<file path="src/rtl/round_sequencer_if.sv">
// Player-side and display-side signals of the round sequencer.
// The slave modport is the sequencer's view; the master modport is the surrounding system's view.
interface round_sequencer_if;
   logic       tick;
   logic       start;
   logic [3:0] sw;
   logic [3:0] pattern;
   logic [7:0] score;
   logic [3:0] time_left;
   logic       round_res;
   logic       round_done;
   logic       game_active;
   logic       game_over;

   modport slave (
      input  tick, start, sw,
      output pattern, score, time_left, round_res, round_done, game_active, game_over
   );

   modport master (
      output tick, start, sw,
      input  pattern, score, time_left, round_res, round_done, game_active, game_over
   );
endinterface

</file>
<file path="src/rtl/round_sequencer.sv">
// Finger-pattern game controller: round countdown, pattern generation, judging, score, game over.
// Optional EARLY_MATCH_EN: judge as soon as the synchronized switches match the pattern.
module round_sequencer #(
   parameter int         ROUND_TICKS   = 10,
   parameter int         MIN_TICKS     = 3,
   parameter int         SPEEDUP_EVERY = 4,
   parameter int         MAX_SCORE     = 99,
   parameter logic [7:0] LFSR_SEED     = 8'hA5
) (
   input logic               clk,
   input logic               rst_n,
   round_sequencer_if.slave  bus
);

   localparam logic [3:0] RT  = 4'(ROUND_TICKS);
   localparam logic [3:0] MT  = 4'(MIN_TICKS);
   localparam logic [3:0] SE  = 4'(SPEEDUP_EVERY);
   localparam logic [7:0] MXS = 8'(MAX_SCORE);

   typedef enum logic [2:0] {IDLE, ARM, PLAY, JUDGE, OVER} state_t;

   state_t          state, state_nx;
   logic [7:0]      lfsr;
   logic [1:0][3:0] sw_sync;
   logic [3:0]      sw_s;
   logic            start_q;
   logic            start_rise;

   logic [3:0] pattern_q, pattern_nx;
   logic [7:0] score_q, score_nx;
   logic [3:0] time_q, time_nx;
   logic       res_q, res_nx;
   logic       done_q, done_nx;
   logic       active_q, active_nx;
   logic       over_q, over_nx;
   logic [3:0] streak, streak_nx;
   logic [3:0] round_len, len_nx;
   logic [3:0] judge_in, judge_nx;
   logic       hit;

   assign sw_s       = sw_sync[1];
   assign start_rise = bus.start & ~start_q;
   assign hit        = (judge_in == pattern_q);

   // Never zero and never a repeat of the previous pattern.
   function automatic logic [3:0] next_pat(input logic [3:0] rnd, input logic [3:0] cur);
      logic [3:0] c;
      c = (rnd == 4'h0) ? 4'h1 : rnd;
      if (c == cur)
         c = (cur == 4'hF) ? 4'h1 : cur + 4'h1;
      return c;
   endfunction

   always_ff @(posedge clk) begin
      if (!rst_n) begin
         state     <= IDLE;
         lfsr      <= LFSR_SEED;
         sw_sync   <= '0;
         start_q   <= 1'b0;
         pattern_q <= '0;
         score_q   <= '0;
         time_q    <= '0;
         res_q     <= 1'b0;
         done_q    <= 1'b0;
         active_q  <= 1'b0;
         over_q    <= 1'b0;
         streak    <= '0;
         round_len <= RT;
         judge_in  <= '0;
      end else begin
         state     <= state_nx;
         // Galois form of x^8+x^6+x^5+x^4+1, shifting right.
         lfsr      <= {1'b0, lfsr[7:1]} ^ (lfsr[0] ? 8'hB8 : 8'h00);
         sw_sync   <= {sw_sync[0], bus.sw};
         start_q   <= bus.start;
         pattern_q <= pattern_nx;
         score_q   <= score_nx;
         time_q    <= time_nx;
         res_q     <= res_nx;
         done_q    <= done_nx;
         active_q  <= active_nx;
         over_q    <= over_nx;
         streak    <= streak_nx;
         round_len <= len_nx;
         judge_in  <= judge_nx;
      end
   end

   always_comb begin
      state_nx   = state;
      pattern_nx = pattern_q;
      score_nx   = score_q;
      time_nx    = time_q;
      res_nx     = res_q;
      done_nx    = 1'b0;
      streak_nx  = streak;
      len_nx     = round_len;
      judge_nx   = judge_in;

      case (state)
         IDLE: begin
            if (start_rise)
               state_nx = ARM;
         end
         ARM: begin
            score_nx   = '0;
            streak_nx  = '0;
            len_nx     = RT;
            pattern_nx = next_pat(lfsr[3:0], pattern_q);
            time_nx    = RT;
            res_nx     = 1'b0;
            state_nx   = PLAY;
         end
         PLAY: begin
`ifdef EARLY_MATCH_EN
            if (sw_s == pattern_q) begin
               judge_nx = sw_s;
               state_nx = JUDGE;
            end else
`endif
            if (bus.tick) begin
               if (time_q == 4'd1) begin
                  judge_nx = sw_s;
                  state_nx = JUDGE;
               end else begin
                  time_nx = time_q - 4'd1;
               end
            end
         end
         JUDGE: begin
            done_nx = 1'b1;
            res_nx  = hit;
            if (hit) begin
               if (score_q < MXS)
                  score_nx = score_q + 8'd1;
               if (streak + 4'd1 == SE) begin
                  streak_nx = '0;
                  if (round_len > MT)
                     len_nx = round_len - 4'd1;
               end else begin
                  streak_nx = streak + 4'd1;
               end
               pattern_nx = next_pat(lfsr[3:0], pattern_q);
               time_nx    = len_nx;
               state_nx   = PLAY;
            end else begin
               time_nx  = '0;
               state_nx = OVER;
            end
         end
         OVER: begin
            if (start_rise)
               state_nx = ARM;
         end
         default: state_nx = IDLE;
      endcase

      active_nx = (state_nx == PLAY) || (state_nx == JUDGE);
      over_nx   = (state_nx == OVER);
   end

   assign bus.pattern     = pattern_q;
   assign bus.score       = score_q;
   assign bus.time_left   = time_q;
   assign bus.round_res   = res_q;
   assign bus.round_done  = done_q;
   assign bus.game_active = active_q;
   assign bus.game_over   = over_q;

endmodule
</file>
<file path="src/flat_wrapper.sv">
// flat-port wrapper written by rule: the top's interface ports become plain ports
module round_sequencer_flat 
#(
   parameter int         ROUND_TICKS   = 10,
   parameter int         MIN_TICKS     = 3,
   parameter int         SPEEDUP_EVERY = 4,
   parameter int         MAX_SCORE     = 99,
   parameter logic [7:0] LFSR_SEED     = 8'hA5
)
  (clk, rst_n, bus_tick, bus_start, bus_sw, bus_pattern, bus_score, bus_time_left, bus_round_res, bus_round_done, bus_game_active, bus_game_over);
  round_sequencer_if bus_i ();
  input logic clk;
  input logic rst_n;
  input wire logic [$bits(bus_i.tick)-1:0] bus_tick;
  input wire logic [$bits(bus_i.start)-1:0] bus_start;
  input wire logic [$bits(bus_i.sw)-1:0] bus_sw;
  output wire logic [$bits(bus_i.pattern)-1:0] bus_pattern;
  output wire logic [$bits(bus_i.score)-1:0] bus_score;
  output wire logic [$bits(bus_i.time_left)-1:0] bus_time_left;
  output wire logic [$bits(bus_i.round_res)-1:0] bus_round_res;
  output wire logic [$bits(bus_i.round_done)-1:0] bus_round_done;
  output wire logic [$bits(bus_i.game_active)-1:0] bus_game_active;
  output wire logic [$bits(bus_i.game_over)-1:0] bus_game_over;
  assign bus_i.tick = bus_tick;
  assign bus_i.start = bus_start;
  assign bus_i.sw = bus_sw;
  assign bus_pattern = bus_i.pattern;
  assign bus_score = bus_i.score;
  assign bus_time_left = bus_i.time_left;
  assign bus_round_res = bus_i.round_res;
  assign bus_round_done = bus_i.round_done;
  assign bus_game_active = bus_i.game_active;
  assign bus_game_over = bus_i.game_over;
  round_sequencer #(.ROUND_TICKS(ROUND_TICKS), .MIN_TICKS(MIN_TICKS), .SPEEDUP_EVERY(SPEEDUP_EVERY), .MAX_SCORE(MAX_SCORE), .LFSR_SEED(LFSR_SEED)) u_core (.clk(clk), .rst_n(rst_n), .bus(bus_i));
endmodule
</file>
<file path="config.mk">
export PLATFORM = ihp-sg13g2
export DESIGN_NAME = round_sequencer_flat
export DESIGN_NICKNAME = d
export VERILOG_FILES = /design/src/rtl/round_sequencer_if.sv /design/src/rtl/round_sequencer.sv /design/src/flat_wrapper.sv
export SDC_FILE = /design/constraint.sdc
export NUM_CORES = 1
export LEC_CHECK = 0
export BUFFER_PORTS_ARGS = -buffer_cell sg13g2_buf_2
export CAP_MARGIN = 20
export CORE_MARGIN = 22
export CORE_UTILIZATION = 25
export CTS_CLUSTER_SIZE = 7
export DETAILED_ROUTE_END_ITERATION = 16
export PLACE_DENSITY_LB_ADDON = 0.05
export SYNTH_ARGS = -nofsm -noshare
export SYNTH_HDL_FRONTEND = slang
export SYNTH_SLANG_ARGS = --single-unit
export TNS_END_PERCENT = 50
</file>
<file path="constraint.sdc">
create_clock -name clk -period 3.3 [get_ports clk]
set_clock_uncertainty 0.15 [all_clocks]
set_input_delay 0.33 -clock clk [delete_from_list [all_inputs] [get_ports clk]]
set_output_delay 0.33 -clock clk [all_outputs]
set_load 0.1 [all_outputs]
</file>
# Word-level counts from Yosys, hierarchy flattened
# Index checks and enable logic that the tools add are counted.
[classes] muxes=27 n_lt_le_gt_ge=2 n_reduce_logical=10 n_addsub=5 n_bitwise=3 n_eq_ne=16
[ops] op="$mux W4" n=12
[ops] op="$mux W8" n=3
[ops] op="$pmux W4 S2" n=3
[ops] op="$pmux W8 S2" n=1
[ops] op="$eq A3 B2 Y1 const B" n=4
[ops] op="$mux W3" n=4
[ops] op="$pmux W3 S4" n=1
[ops] op="$pmux W4 S3" n=1
[ops] op="$reduce_and A3 Y1" n=3
[ops] op="$add A4 B1 Y4 const B" n=2
[ops] op="$add A8 B1 Y8 const B" n=1
[ops] op="$eq A4 B4 Y1" n=2
[ops] op="$lt A8 B7 Y1 const B" n=1
[ops] op="$sub A4 B1 Y4 const B" n=2
[ops] op="$xor A7 B8 Y8" n=1
[ops] op="$eq A3 B3 Y1 const B" n=2
[ops] op="$eq A4 B1 Y1 const B" n=1
[ops] op="$eq A4 B3 Y1 const B" n=1
[ops] op="$eq A4 B4 Y1 const B" n=1
[ops] op="$gt A4 B2 Y1 const B" n=1
[ops] op="$logic_not A4 Y1" n=1
[ops] op="$ne A2 B1 Y1 const B" n=2
[ops] op="$ne A2 B2 Y1 const B" n=2
[ops] op="$eq A3 B1 Y1 const B" n=1
[ops] op="other kinds (10)" n=10
[word_totals] in_bits=8 regBits=52 output_inout_bits=20

# Logic depth before layout (Yosys ltp)
# Gate-level depths: netlist of run 1.
[depth] ltp_word=6 ltp_mapped=7

# Worst setup path before layout of run 1
# No wires, ideal clock.
[synth_path] kind="register to register" start="register u_core.pattern_q[0], in the netlist u_core.bus.pattern[0]" end="register u_core.score_q[4], in the netlist u_core.bus.score[4]" t_arrival_ps=1483 period_less_slack_ps=1759 path_stages_with_launch=8 setup_ps=126 path_slack_ps=1541 path_cell_list="dfrbpq_1 > buf_8 > xnor2_1 > nand4_1 > nor2_1 > buf_8 > nand4_1 > a21oi_1"
[synth_between] elab_chain_len=3
[synth_lines] item="start: declaration" line_no="round_sequencer.sv:29" source="logic [3:0] pattern_q, pattern_nx;"
[synth_lines] item="start signal: assignment" line_no="round_sequencer.sv:76" source="pattern_q <= pattern_nx;"
[synth_lines] item="$eq A4 B4 Y1" line_no="round_sequencer.sv:43" source="assign hit = (judge_in == pattern_q);"
[synth_lines] item="$ne A2 B1 Y1 (no line)"
[synth_lines] item="$reduce_and A3 Y1 (no line)"
[synth_lines] item="end signal: assignment" line_no="round_sequencer.sv:77" source="score_q <= score_nx;"
[synth_lines] item="end: declaration" line_no="round_sequencer.sv:30" source="logic [7:0] score_q, score_nx;"
# Every way passes these cells.
# A chain may end at the register's enable or synchronous reset.

# Worst setup path in the final report of run 1
[layout_path] start="register u_core.pattern_q[1], in the netlist u_core.bus.pattern[1]" end="register u_core.time_q[1], in the netlist u_core.bus.time_left[1]"
[layout_between] elab_chain_len=3
[layout_lines] item="$eq A4 B4 Y1" line_no="round_sequencer.sv:43"
[layout_lines] item="$mux W4" line_no="round_sequencer.sv:133" source="if (hit) begin"
[layout_lines] item="$pmux W4 S3" line_no="round_sequencer.sv:100" source="case (state)"
[layout_lines] item="end signal: assignment" line_no="round_sequencer.sv:78" source="time_q <= time_nx;"
[layout_lines] item="end: declaration" line_no="round_sequencer.sv:31" source="logic [3:0] time_q, time_nx;"
# Every way passes these cells.

==> results of run 1 <==
## cells by family after synthesis
group | Yosys count
AO/OA/AOI/OAI | 77
XOR/XNOR | 13
buffers and inverters | 25
flip-flops | 50
multiplexers | 3
other | 1
AND/OR/NAND/NOR | 129
## power groups by stage
| stage | combinational (mW) | sequential, mW | clock, mW |
|---|---|---|---|
| after floorplan | 0.0693 | 0.882 | 0 |
| after global placement | 0.120 | 0.862 | 0 |
| after detailed placement | 0.118 | 0.862 | 0 |
| after CTS | 0.118 | 0.848 | 0.274 |
| after global routing | 0.132 | 0.850 | 0.298 |
| final | 0.118 | 0.849 | 0.259 |
## worst max-delay path, stage by stage (launching register included)
cell      delay [ps]
dfrbpq_1         280
xnor2_1          130
nand4_1          350
nor2_1           320
buf_1            250
a221oi_1         140
a21oi_1          100
## state kept, by name (all words and copies together) (netlist names)
name / cells
u_core.bus.score: 8
u_core.lfsr: 8
u_core.bus.pattern: 4
u_core.bus.time_left: 4
u_core.judge_in: 4
u_core.round_len: 4
u_core.streak: 4
u_core.sw_s: 4
u_core.sw_sync: 4
u_core.state: 2
u_core.bus.game_over: 1
u_core.bus.round_done: 1
u_core.bus.round_res: 1
u_core.start_q: 1
## worst paths after layout
path                        endpoint  cells after the start                  start
min                u_core.sw_sync[2]                      2              bus_sw[2]
min reg2reg           u_core.sw_s[3]                      1      u_core.sw_sync[3]
max reg2reg  u_core.bus.time_left[1]                      6  u_core.bus.pattern[1]
max          u_core.bus.time_left[1]                      6  u_core.bus.pattern[1]
## layout make-up
cell class | count | area share, %
Sequential cell | 50 | 44.3
Multi-Input combinational cell | 222 | 38.6
Tie cell | 50 | 6.56
Timing Repair Buffer | 41 | 6.27
Clock buffer | 9 | 2.36
Inverter | 13 | 1.28
Clock inverter | 6 | 0.591
## cells in the mapped netlist, types with 4 or more instances
master and n:
nor3_1 8, a21o_1 7, o21ai_1 28, nand2b_1 10, nor2b_1 9, nor2_1 22
nand3_1 8, a21oi_1 33, nand2_1 28, a221oi_1 4, inv_1 13, nand4_1 7
a22oi_1 4, nor4_1 4, buf_1 7, and2_1 22, dfrbpq_1 50, xnor2_1 12
## metal layers
layer	global-route usage [%]	part of all wire, %
Metal4	0	0.88
Metal5	0	0
Metal3	6.79	48
Metal2	9.68	51
==> impl_metrics.csv, run 1 <==
group,metric,value,unit
synthesis,synthXorXnorAreaFrac,3.93,%
pwr,seq_power_share,69.3,%
grt,grt_usage,4.04,%
detailed_routing,drc,0,
synthesis,synth.avg_cell_area,16.1,sq um
detailed_routing,routedLengthmetal2,4780,microns
sta,setup_violations,0,
layout,drive_above_1_share,9.46,%
critical_path,start_kind,"flop",
pwr,finalPower,1.23,mW
synthesis,synth_area_leaders,"dfrbpq_1 (51%), a21oi_1 (6.2%), o21ai_1 (5.3%)",
detailed_routing,dr_wl_metal4,83,microns
synthesis,synthMuxAreaShare,1.13,%
cts,clk_path_buf_depth,2,
pwr,clkPwrFrac,21.1,%
critical_path,cp_data_required_time,3270,ps
sta,tightest_slew,402,ps
critical_path,worstPathArrival,1820,ps
sta,whs,84.3,ps
synthesis,ys_types,30,
cts,cts-root-buf,"buf_4",
synthesis,yosys.area_share.simple,23.6,%
synthesis,synth-compound-area-share,15.8,%
sta,setup_tns,0,ps
grt,gr-total-overflow,0,
grt,grt_pass1_wl,15000,microns
sta,period_needed,1850,ps
floorplan,die_h,183,microns
grt,antenna_found_initial,0,
sta,clock.fmax,540,MHz
pwr,p_switching,0.250,mW
floorplan,rows,36,
detailed_routing,drt-initial-drc-count,141,
flow_run,maxCapViolCount,0,
synthesis,yosysWarnings,1,
cts,htreeDepth,3,
detailed_routing,ant_nets,0,
detailed_routing,wire_per_inst,24.1,microns
layout,final_cell_mix,"dfrbpq_1 (50), tiehi (50), a21oi_1 (33)",
pwr,p_sw_share,20.4,%
critical_path,crit_type,"reg2reg",
synthesis,synth.yosys.seq_area_share,51.0,%
cts,cts_hold_buffers,0,
detailed_routing,viasPerCell,5.61,
layout,stdcell_area,5530,sq um
layout,instances_no_fill,391,
grt,grt_pass1_vias,2279,
placed_design,dp_slack,1440,ps
outcome,status,"complete, no violations",
cts,post-cts-setup-buffer-count,0,
sta,grt_setup_unrepaired,"false",
sta,drv_slew,0,
placed_design,gp_congestion,0.503,
placed_design,postPlaceCellArea,5370,sq um
grt,grt_start_max_net_pins,9,
critical_path,cp-end-kind,"flop",
floorplan,dieArea,33400,sq um
cts,clk_latency,240,ps
cts,clk_pin_slew,50,ps
detailed_routing,dr.pass1.iters,4,
synthesis,ys.flop_type,"dfrbpq_1",
pwr,peakVddDrop,0.00151,V
synthesis,synth_comb_area_leader,"simple AND/OR/NAND/NOR gates",
pwr,p_int,0.976,mW
placed_design,hpwl,7080,microns
cts,ctsResizeCount,0,
cts,cts_tree,"built",
sta,worst_slack,1450,ps
layout,fin_util,29.4,%
synthesis,yosysTopAreaCell,"dfrbpq_1",
sta,relSlewSlack,84.0,%
layout,nets,395,
floorplan,core,18800,sq um
detailed_routing,finalWirelength,9430,microns
critical_path,reg2reg_slack,1450,ps
pwr,comb_power_share,9.6,%
layout,fill_cells,1322,
floorplan,ios,28,
critical_path,crit_path_max_fanout,8,
floorplan,die_w,183,microns
placed_design,numPortBuffers,27,
synthesis,ys_seq_elements,50,
sta,drv_fanout,0,
cts,cts_sinks,50,
worst_hold_path,hold_path_class,"in2reg",
sta,finalCritPeriodShare,56.2,%
synthesis,synth_top_area_share,51.0,%
pwr,powerDensity,222,nW/um^2
placed_design,dp_cells,376,
layout,multi_input_comb_area,2140,sq um
layout,area_growth,15.1,%
pwr,power_leakage,837,nW
floorplan,initial_utilization,25.5,%
synthesis,syn_area,4800,sq um
cts,cts_buffers,9,
detailed_routing,wl_metal3,4560,microns
detailed_routing,vias,2195,
layout,final-seq-area,2450,sq um
layout,n_antenna_cell,0,
synthesis,synth_cells,298,
floorplan,nWellTaps,0,
sta,hold_viol,0,
(Power assumes the default switching activity.)
==> run 2: changes to the inputs <==
- ABC_AREA: default -> 1
- clock period: 3.3 -> 1.6 ns (I/O delays scaled with it)
==> run 2 against run 1 <==
Effect of this change:
- die area shrank 2.2%
- critical path depth grew 3
- non-clock buffer count grew 4
- maximum frequency grew 35%
- final area grew 0.23%
- sequential cell count is the same
- critical path type unchanged
- critical endpoint is now u_core.bus.pattern[3]
==> impl_metrics.csv, run 2 <==
group,metric,value,unit
critical_path,start_kind,"flop",
sta,grt_setup_unrepaired,"false",
placed_design,postPlaceCellArea,5300,sq um
cts,clk_path_buf_depth,2,
synthesis,ys_types,24,
sta,hold_viol,0,
layout,nets,417,
pwr,finalPower,2.56,mW
synthesis,synth.avg_cell_area,15.0,sq um
cts,clk_latency,230,ps
layout,fill_cells,1265,
placed_design,numPortBuffers,27,
detailed_routing,wire_per_inst,21.1,microns
sta,period_needed,1380,ps
outcome,status,"complete, no violations",
synthesis,synth.yosys.seq_area_share,52.5,%
layout,instances_no_fill,413,
sta,relSlewSlack,91.2,%
detailed_routing,finalWirelength,8710,microns
sta,tightest_slew,221,ps
detailed_routing,drc,0,
grt,grt_pass1_wl,14100,microns
sta,worst_slack,224,ps
critical_path,worstSetupStartpoint,"u_core.bus.pattern[0]",
cts,htreeDepth,3,
layout,drive_above_1_share,14.0,%
critical_path,crit_type,"reg2reg",
flow_run,maxCapViolCount,0,
placed_design,dp_cells,393,
detailed_routing,ant_nets,0,
synthesis,ys.flop_type,"dfrbpq_1",
synthesis,synth_cells,310,
layout,fin_util,30.7,%
critical_path,crit_path_max_fanout,7,
sta,setup_tns,0,ps
detailed_routing,routedLengthmetal2,4300,microns
cts,cts_sinks,50,
critical_path,worstPathArrival,1350,ps
cts,cts-root-buf,"buf_4",
sta,drv_fanout,0,
sta,finalCritPeriodShare,86.0,%
detailed_routing,vias,2020,
floorplan,ios,28,
worst_hold_path,min_from,"rst_n",
detailed_routing,dr.pass1.iters,4,
cts,cts_buffers,9,
critical_path,reg2reg_from,"u_core.bus.pattern[0]",
worst_hold_path,hold_path_class,"in2reg",
sta,clock.fmax,727,MHz
sta,whs,65.1,ps
layout,stdcell_area,5540,sq um
layout,n_antenna_cell,0,
grt,grt_pass1_vias,2205,
placed_design,dp_slack,206,ps
layout,final_cell_mix,"nand2_1 (59), dfrbpq_1 (50), tiehi (50)",
critical_path,cp_data_required_time,1580,ps
floorplan,initial_utilization,25.9,%
placed_design,gp_congestion,0.493,
synthesis,ys_seq_elements,50,
layout,area_growth,18.9,%
pwr,powerDensity,462,nW/um^2
detailed_routing,top_layer_used,"Metal5",
synthesis,synth_top_area_share,52.5,%
synthesis,syn_area,4660,sq um
floorplan,die_h,181,microns
grt,antenna_found_initial,0,
synthesis,synth_area_leaders,"dfrbpq_1 (53%), nand2_1 (9.2%), a21oi_1 (7.2%)",
floorplan,rows,35,
floorplan,core,18000,sq um
synthesis,synthTopCellsByCount,"nand2_1 (59), dfrbpq_1 (50), inv_1 (38)",
sta,setup_violations,0,
detailed_routing,wl_metal3,4320,microns
floorplan,die_w,181,microns
pwr,peakVddDrop,0.00232,V
placed_design,hpwl,6830,microns
cts,ctsResizeCount,0,
pwr,power_leakage,789,nW
sta,drv_slew,0,
synthesis,yosysTopAreaCell,"dfrbpq_1",
grt,grt_usage,3.84,%
cts,clk_pin_slew,50,ps
synthesis,yosysWarnings,1,
cts,cts_tree,"built",
layout,final_common_cell,"nand2_1",
grt,grt_start_max_net_pins,9,
floorplan,dieArea,32600,sq um
synthesis,synth.most_common_cell,"nand2_1",
grt,gr-total-overflow,0,
detailed_routing,dr_wl_metal4,81,microns
floorplan,nWellTaps,0,
detailed_routing,drt-initial-drc-count,42,
critical_path,cp-end-kind,"flop",
detailed_routing,viasPerCell,4.89,
## run 2: changes by cell type after synthesis, moves of 6 or more
cell / before / now
nand2_2: 0 / 8
nand3_1: 8 / 18
a21o_1: 7 / 0
inv_1: 13 / 38
nand2_1: 28 / 59
and2_1: 22 / 0
nand4_1: 7 / 1
o21ai_1: 28 / 16
## run 2: critical path: stages (launching register included)
cell,delay [ps]
dfrbpq_1,260
xnor2_1,130
nand2_2,70
nor2_2,90
nor2b_2,40
nor2b_2,140
buf_1,190
nand3_1,120
nand2_2,50
nor2_2,30
## run 2: path summary, 6_finish.rpt
kind | endpoint | slack, ps | cells past startpoint
setup / recovery | u_core.bus.pattern[3] | 220 | 9
hold / removal | u_core.lfsr[4] | 70 | 3
setup reg to reg | u_core.bus.pattern[3] | 220 | 9
hold reg to reg | u_core.sw_s[3] | 110 | 2
## run 2: kinds of logic after synthesis
kind of cell | after synthesis | share of synthesized area (%)
and+or+nand+nor | 146 | 26.7
xor gates and xnor gates | 13 | 4.05
DFF | 50 | 52.5
buffers and inverters | 46 | 6.03
AOI/OAI and AO/OA | 54 | 10.5
other | 1 | 0.156
## run 2: metal layers
layer | vias up | global-route usage [%]
Metal3 | 8 | 6.66
Metal1 | 1177 | -
Metal4 | 3 | 0
Metal5 | - | 0
Metal2 | 832 | 8.94
## run 2: layout make-up
type                    count  area [sq um]  share of cell area [%]
clock buffers               9           131                    2.36
clock inverters             6          32.7                   0.589
inverters                  40           221                    3.99
multi-input cells         213          1930                    34.7
flip-flops and latches     50          2450                    44.2
tie cells                  50           363                    6.55
repair buffers             45           421                    7.59
## run 2: power by group
group,switching [mW],internal (mW)
Clock,0.294,0.219
Sequential,0.0276,1.73
Combinational,0.203,0.0865
Total,0.525,2.03
## run 2: what timing repair did
item	in CTS	in global routing
endpoints found under the hold margin	5	0
hold buffers	5	0
setup buffers	0	0
setup endpoints to repair	0	0
==> run 3: changes to the inputs <==
==> constraint.sdc (replaced) <==
create_clock -name clk -period 1.6 [get_ports clk]
set_clock_uncertainty 0.15 [all_clocks]
set_input_delay 0.32 -clock clk [delete_from_list [all_inputs] [get_ports clk]]
set_output_delay 0.32 -clock clk [all_outputs]
set_load 0.1 [all_outputs]
==> run 3 against run 2 <==
Effect of this change:
- cell count decreased by 1.2%
- final area decreased by 1.5%
- clock power increased by 3%
- critical path depth decreased by 1
- die area unchanged
- sequential share of layout area increased by 0.66 points
- setup slack got worse by 42 ps
- critical path type unchanged
- largest cell class unchanged
- highest routed layer is now Metal4
==> impl_metrics.csv, run 3 (synthesis results as in run 2) <==
group,metric,value,unit
outcome,status,"complete, no violations",
floorplan,dieArea,32600,sq um
worst_hold_path,min_path_cells,3,
floorplan,die_h,181,microns
layout,instances_no_fill,408,
sta,setup_violations,0,
grt,gr-total-overflow,0,
pwr,p_switching,0.536,mW
layout,fin_util,30.3,%
pwr,clkPwrFrac,20.6,%
layout,final_cell_mix,"nand2_1 (59), dfrbpq_1 (50), tiehi (50)",
floorplan,core,18000,sq um
pwr,peakVddDrop,0.00377,V
cts,clk_latency,240,ps
flow_run,maxCapViolCount,0,
floorplan,nWellTaps,0,
cts,clk_path_buf_depth,2,
critical_path,r2r_cells,8,
pwr,p_sw_share,20.9,%
detailed_routing,ant_nets,0,
detailed_routing,drt-initial-drc-count,38,
grt,grt_usage,3.78,%
floorplan,initial_utilization,25.9,%
placed_design,numPortBuffers,27,
sta,relSlewSlack,91.1,%
sta,setup_tns,0,ps
grt,grt_pass1_vias,2183,
cts,htreeDepth,3,
detailed_routing,wire_per_inst,21.1,microns
layout,area_growth,17.1,%
placed_design,gp_congestion,0.491,
layout,drive_above_1_share,14.2,%
cts,cts_hold_buffers,0,
pwr,power_leakage,790,nW
cts,cts_sinks,50,
worst_hold_path,hold_path_class,"in2reg",
placed_design,hpwl,6600,microns
sta,clock.fmax,705,MHz
critical_path,rr_endpoint,"u_core.bus.pattern[2]",
cts,cts_buffers,9,
floorplan,rows,35,
layout,final_common_cell,"nand2_1",
detailed_routing,drc,0,
detailed_routing,wl_metal3,4260,microns
critical_path,reg2reg_slack,180,ps
cts,post-cts-setup-buffer-count,0,
floorplan,die_w,181,microns
layout,fill_cells,1266,
sta,drv_fanout,0,
worst_hold_path,min_to,"u_core.sw_sync[0]",
sta,grt_setup_unrepaired,"false",
critical_path,start_kind,"flop",
grt,grt_start_max_net_pins,9,
cts,ctsResizeCount,0,
pwr,finalPower,2.56,mW
detailed_routing,viasPerCell,4.96,
sta,drv_slew,0,
detailed_routing,routedLengthmetal2,4360,microns
grt,grt_pass1_wl,13800,microns
pwr,seq_power_share,68.5,%
pwr,p_int,2.03,mW
sta,period_needed,1420,ps
critical_path,cp_data_required_time,1570,ps
cts,cts-root-buf,"buf_4",
sta,whs,75.9,ps
pwr,comb_power_share,10.9,%
detailed_routing,dr.pass1.iters,3,
cts,clk_pin_slew,60,ps
sta,hold_viol,0,
detailed_routing,vias,2023,
critical_path,worstPathArrival,1380,ps
detailed_routing,finalWirelength,8620,microns
pwr,powerDensity,469,nW/um^2
critical_path,crit_type,"reg2reg",
layout,n_antenna_cell,0,
worst_hold_path,min_from,"bus_sw[0]",
floorplan,ios,28,
sta,finalCritPeriodShare,88.6,%
layout,nets,412,
cts,cts_tree,"built",
grt,antenna_found_initial,0,
sta,tightest_slew,222,ps
critical_path,cp-end-kind,"flop",
critical_path,crit_path_max_fanout,7,
critical_path,reg2reg_from,"u_core.bus.game_over",
detailed_routing,dr_wl_metal4,2,microns
placed_design,dp_cells,393,
==> run 3: worst max-delay path by stage <==
stage	from	to	slack [ps]	cells past startpoint
after floorplan	u_core.bus.pattern[1]	u_core.bus.pattern[3]	90	9
after global placement	rst_n	u_core.round_len[1]	190	6
after detailed placement	u_core.bus.game_over	u_core.bus.pattern[2]	190	8
after CTS	u_core.bus.game_over	u_core.bus.pattern[2]	160	8
after global routing	u_core.bus.pattern[0]	u_core.streak[1]	40	10
final	u_core.bus.game_over	u_core.bus.pattern[2]	180	8
==> run 3: layout make-up <==
class | count | area [sq um] | area share, %
clock buffers | 9 | 131 | 2.39
repair buffers | 40 | 339 | 6.21
clock inverters | 6 | 32.7 | 0.598
inverters | 40 | 221 | 4.05
multi-input cells | 213 | 1930 | 35.2
tie cells | 50 | 363 | 6.64
flip-flops and latches | 50 | 2450 | 44.9
==> run 3: power by group through the flow <==
stage                     clock network (mW)  logic (mW)  registers, mW
after floorplan                            0       0.147           1.85
after global placement                     0       0.286           1.78
after detailed placement                   0       0.282           1.78
after CTS                              0.562       0.284           1.76
after global routing                   0.602       0.313           1.76
final                                  0.528       0.279           1.76
==> run 3: metal layers <==
metal	track usage, %	part of all wire [%]
Metal2	8.46	51
Metal3	6.80	49
Metal4	0	0.023
Metal5	0	0
==> run 3: through the flow <==
| step | setup WS [ps] | instance area (sq um) |
|---|---|---|
| after floorplan | 91.2 | 5020 |
| after global placement | 187 | 5300 |
| after detailed placement | 191 | 5300 |
| after CTS | 155 | 5460 |
| after global routing | 40.5 | 5460 |
| final | 182 | 5460 |
==> run 3: worst max-delay path: stages (launching register included) <==
cell	delay (ps)
dfrbpq_1	230
nand2b_2	150
nor2_2	180
nor2b_2	160
nor2b_2	80
buf_1	150
nand2_1	60
nand2_1	50
a21oi_1	70
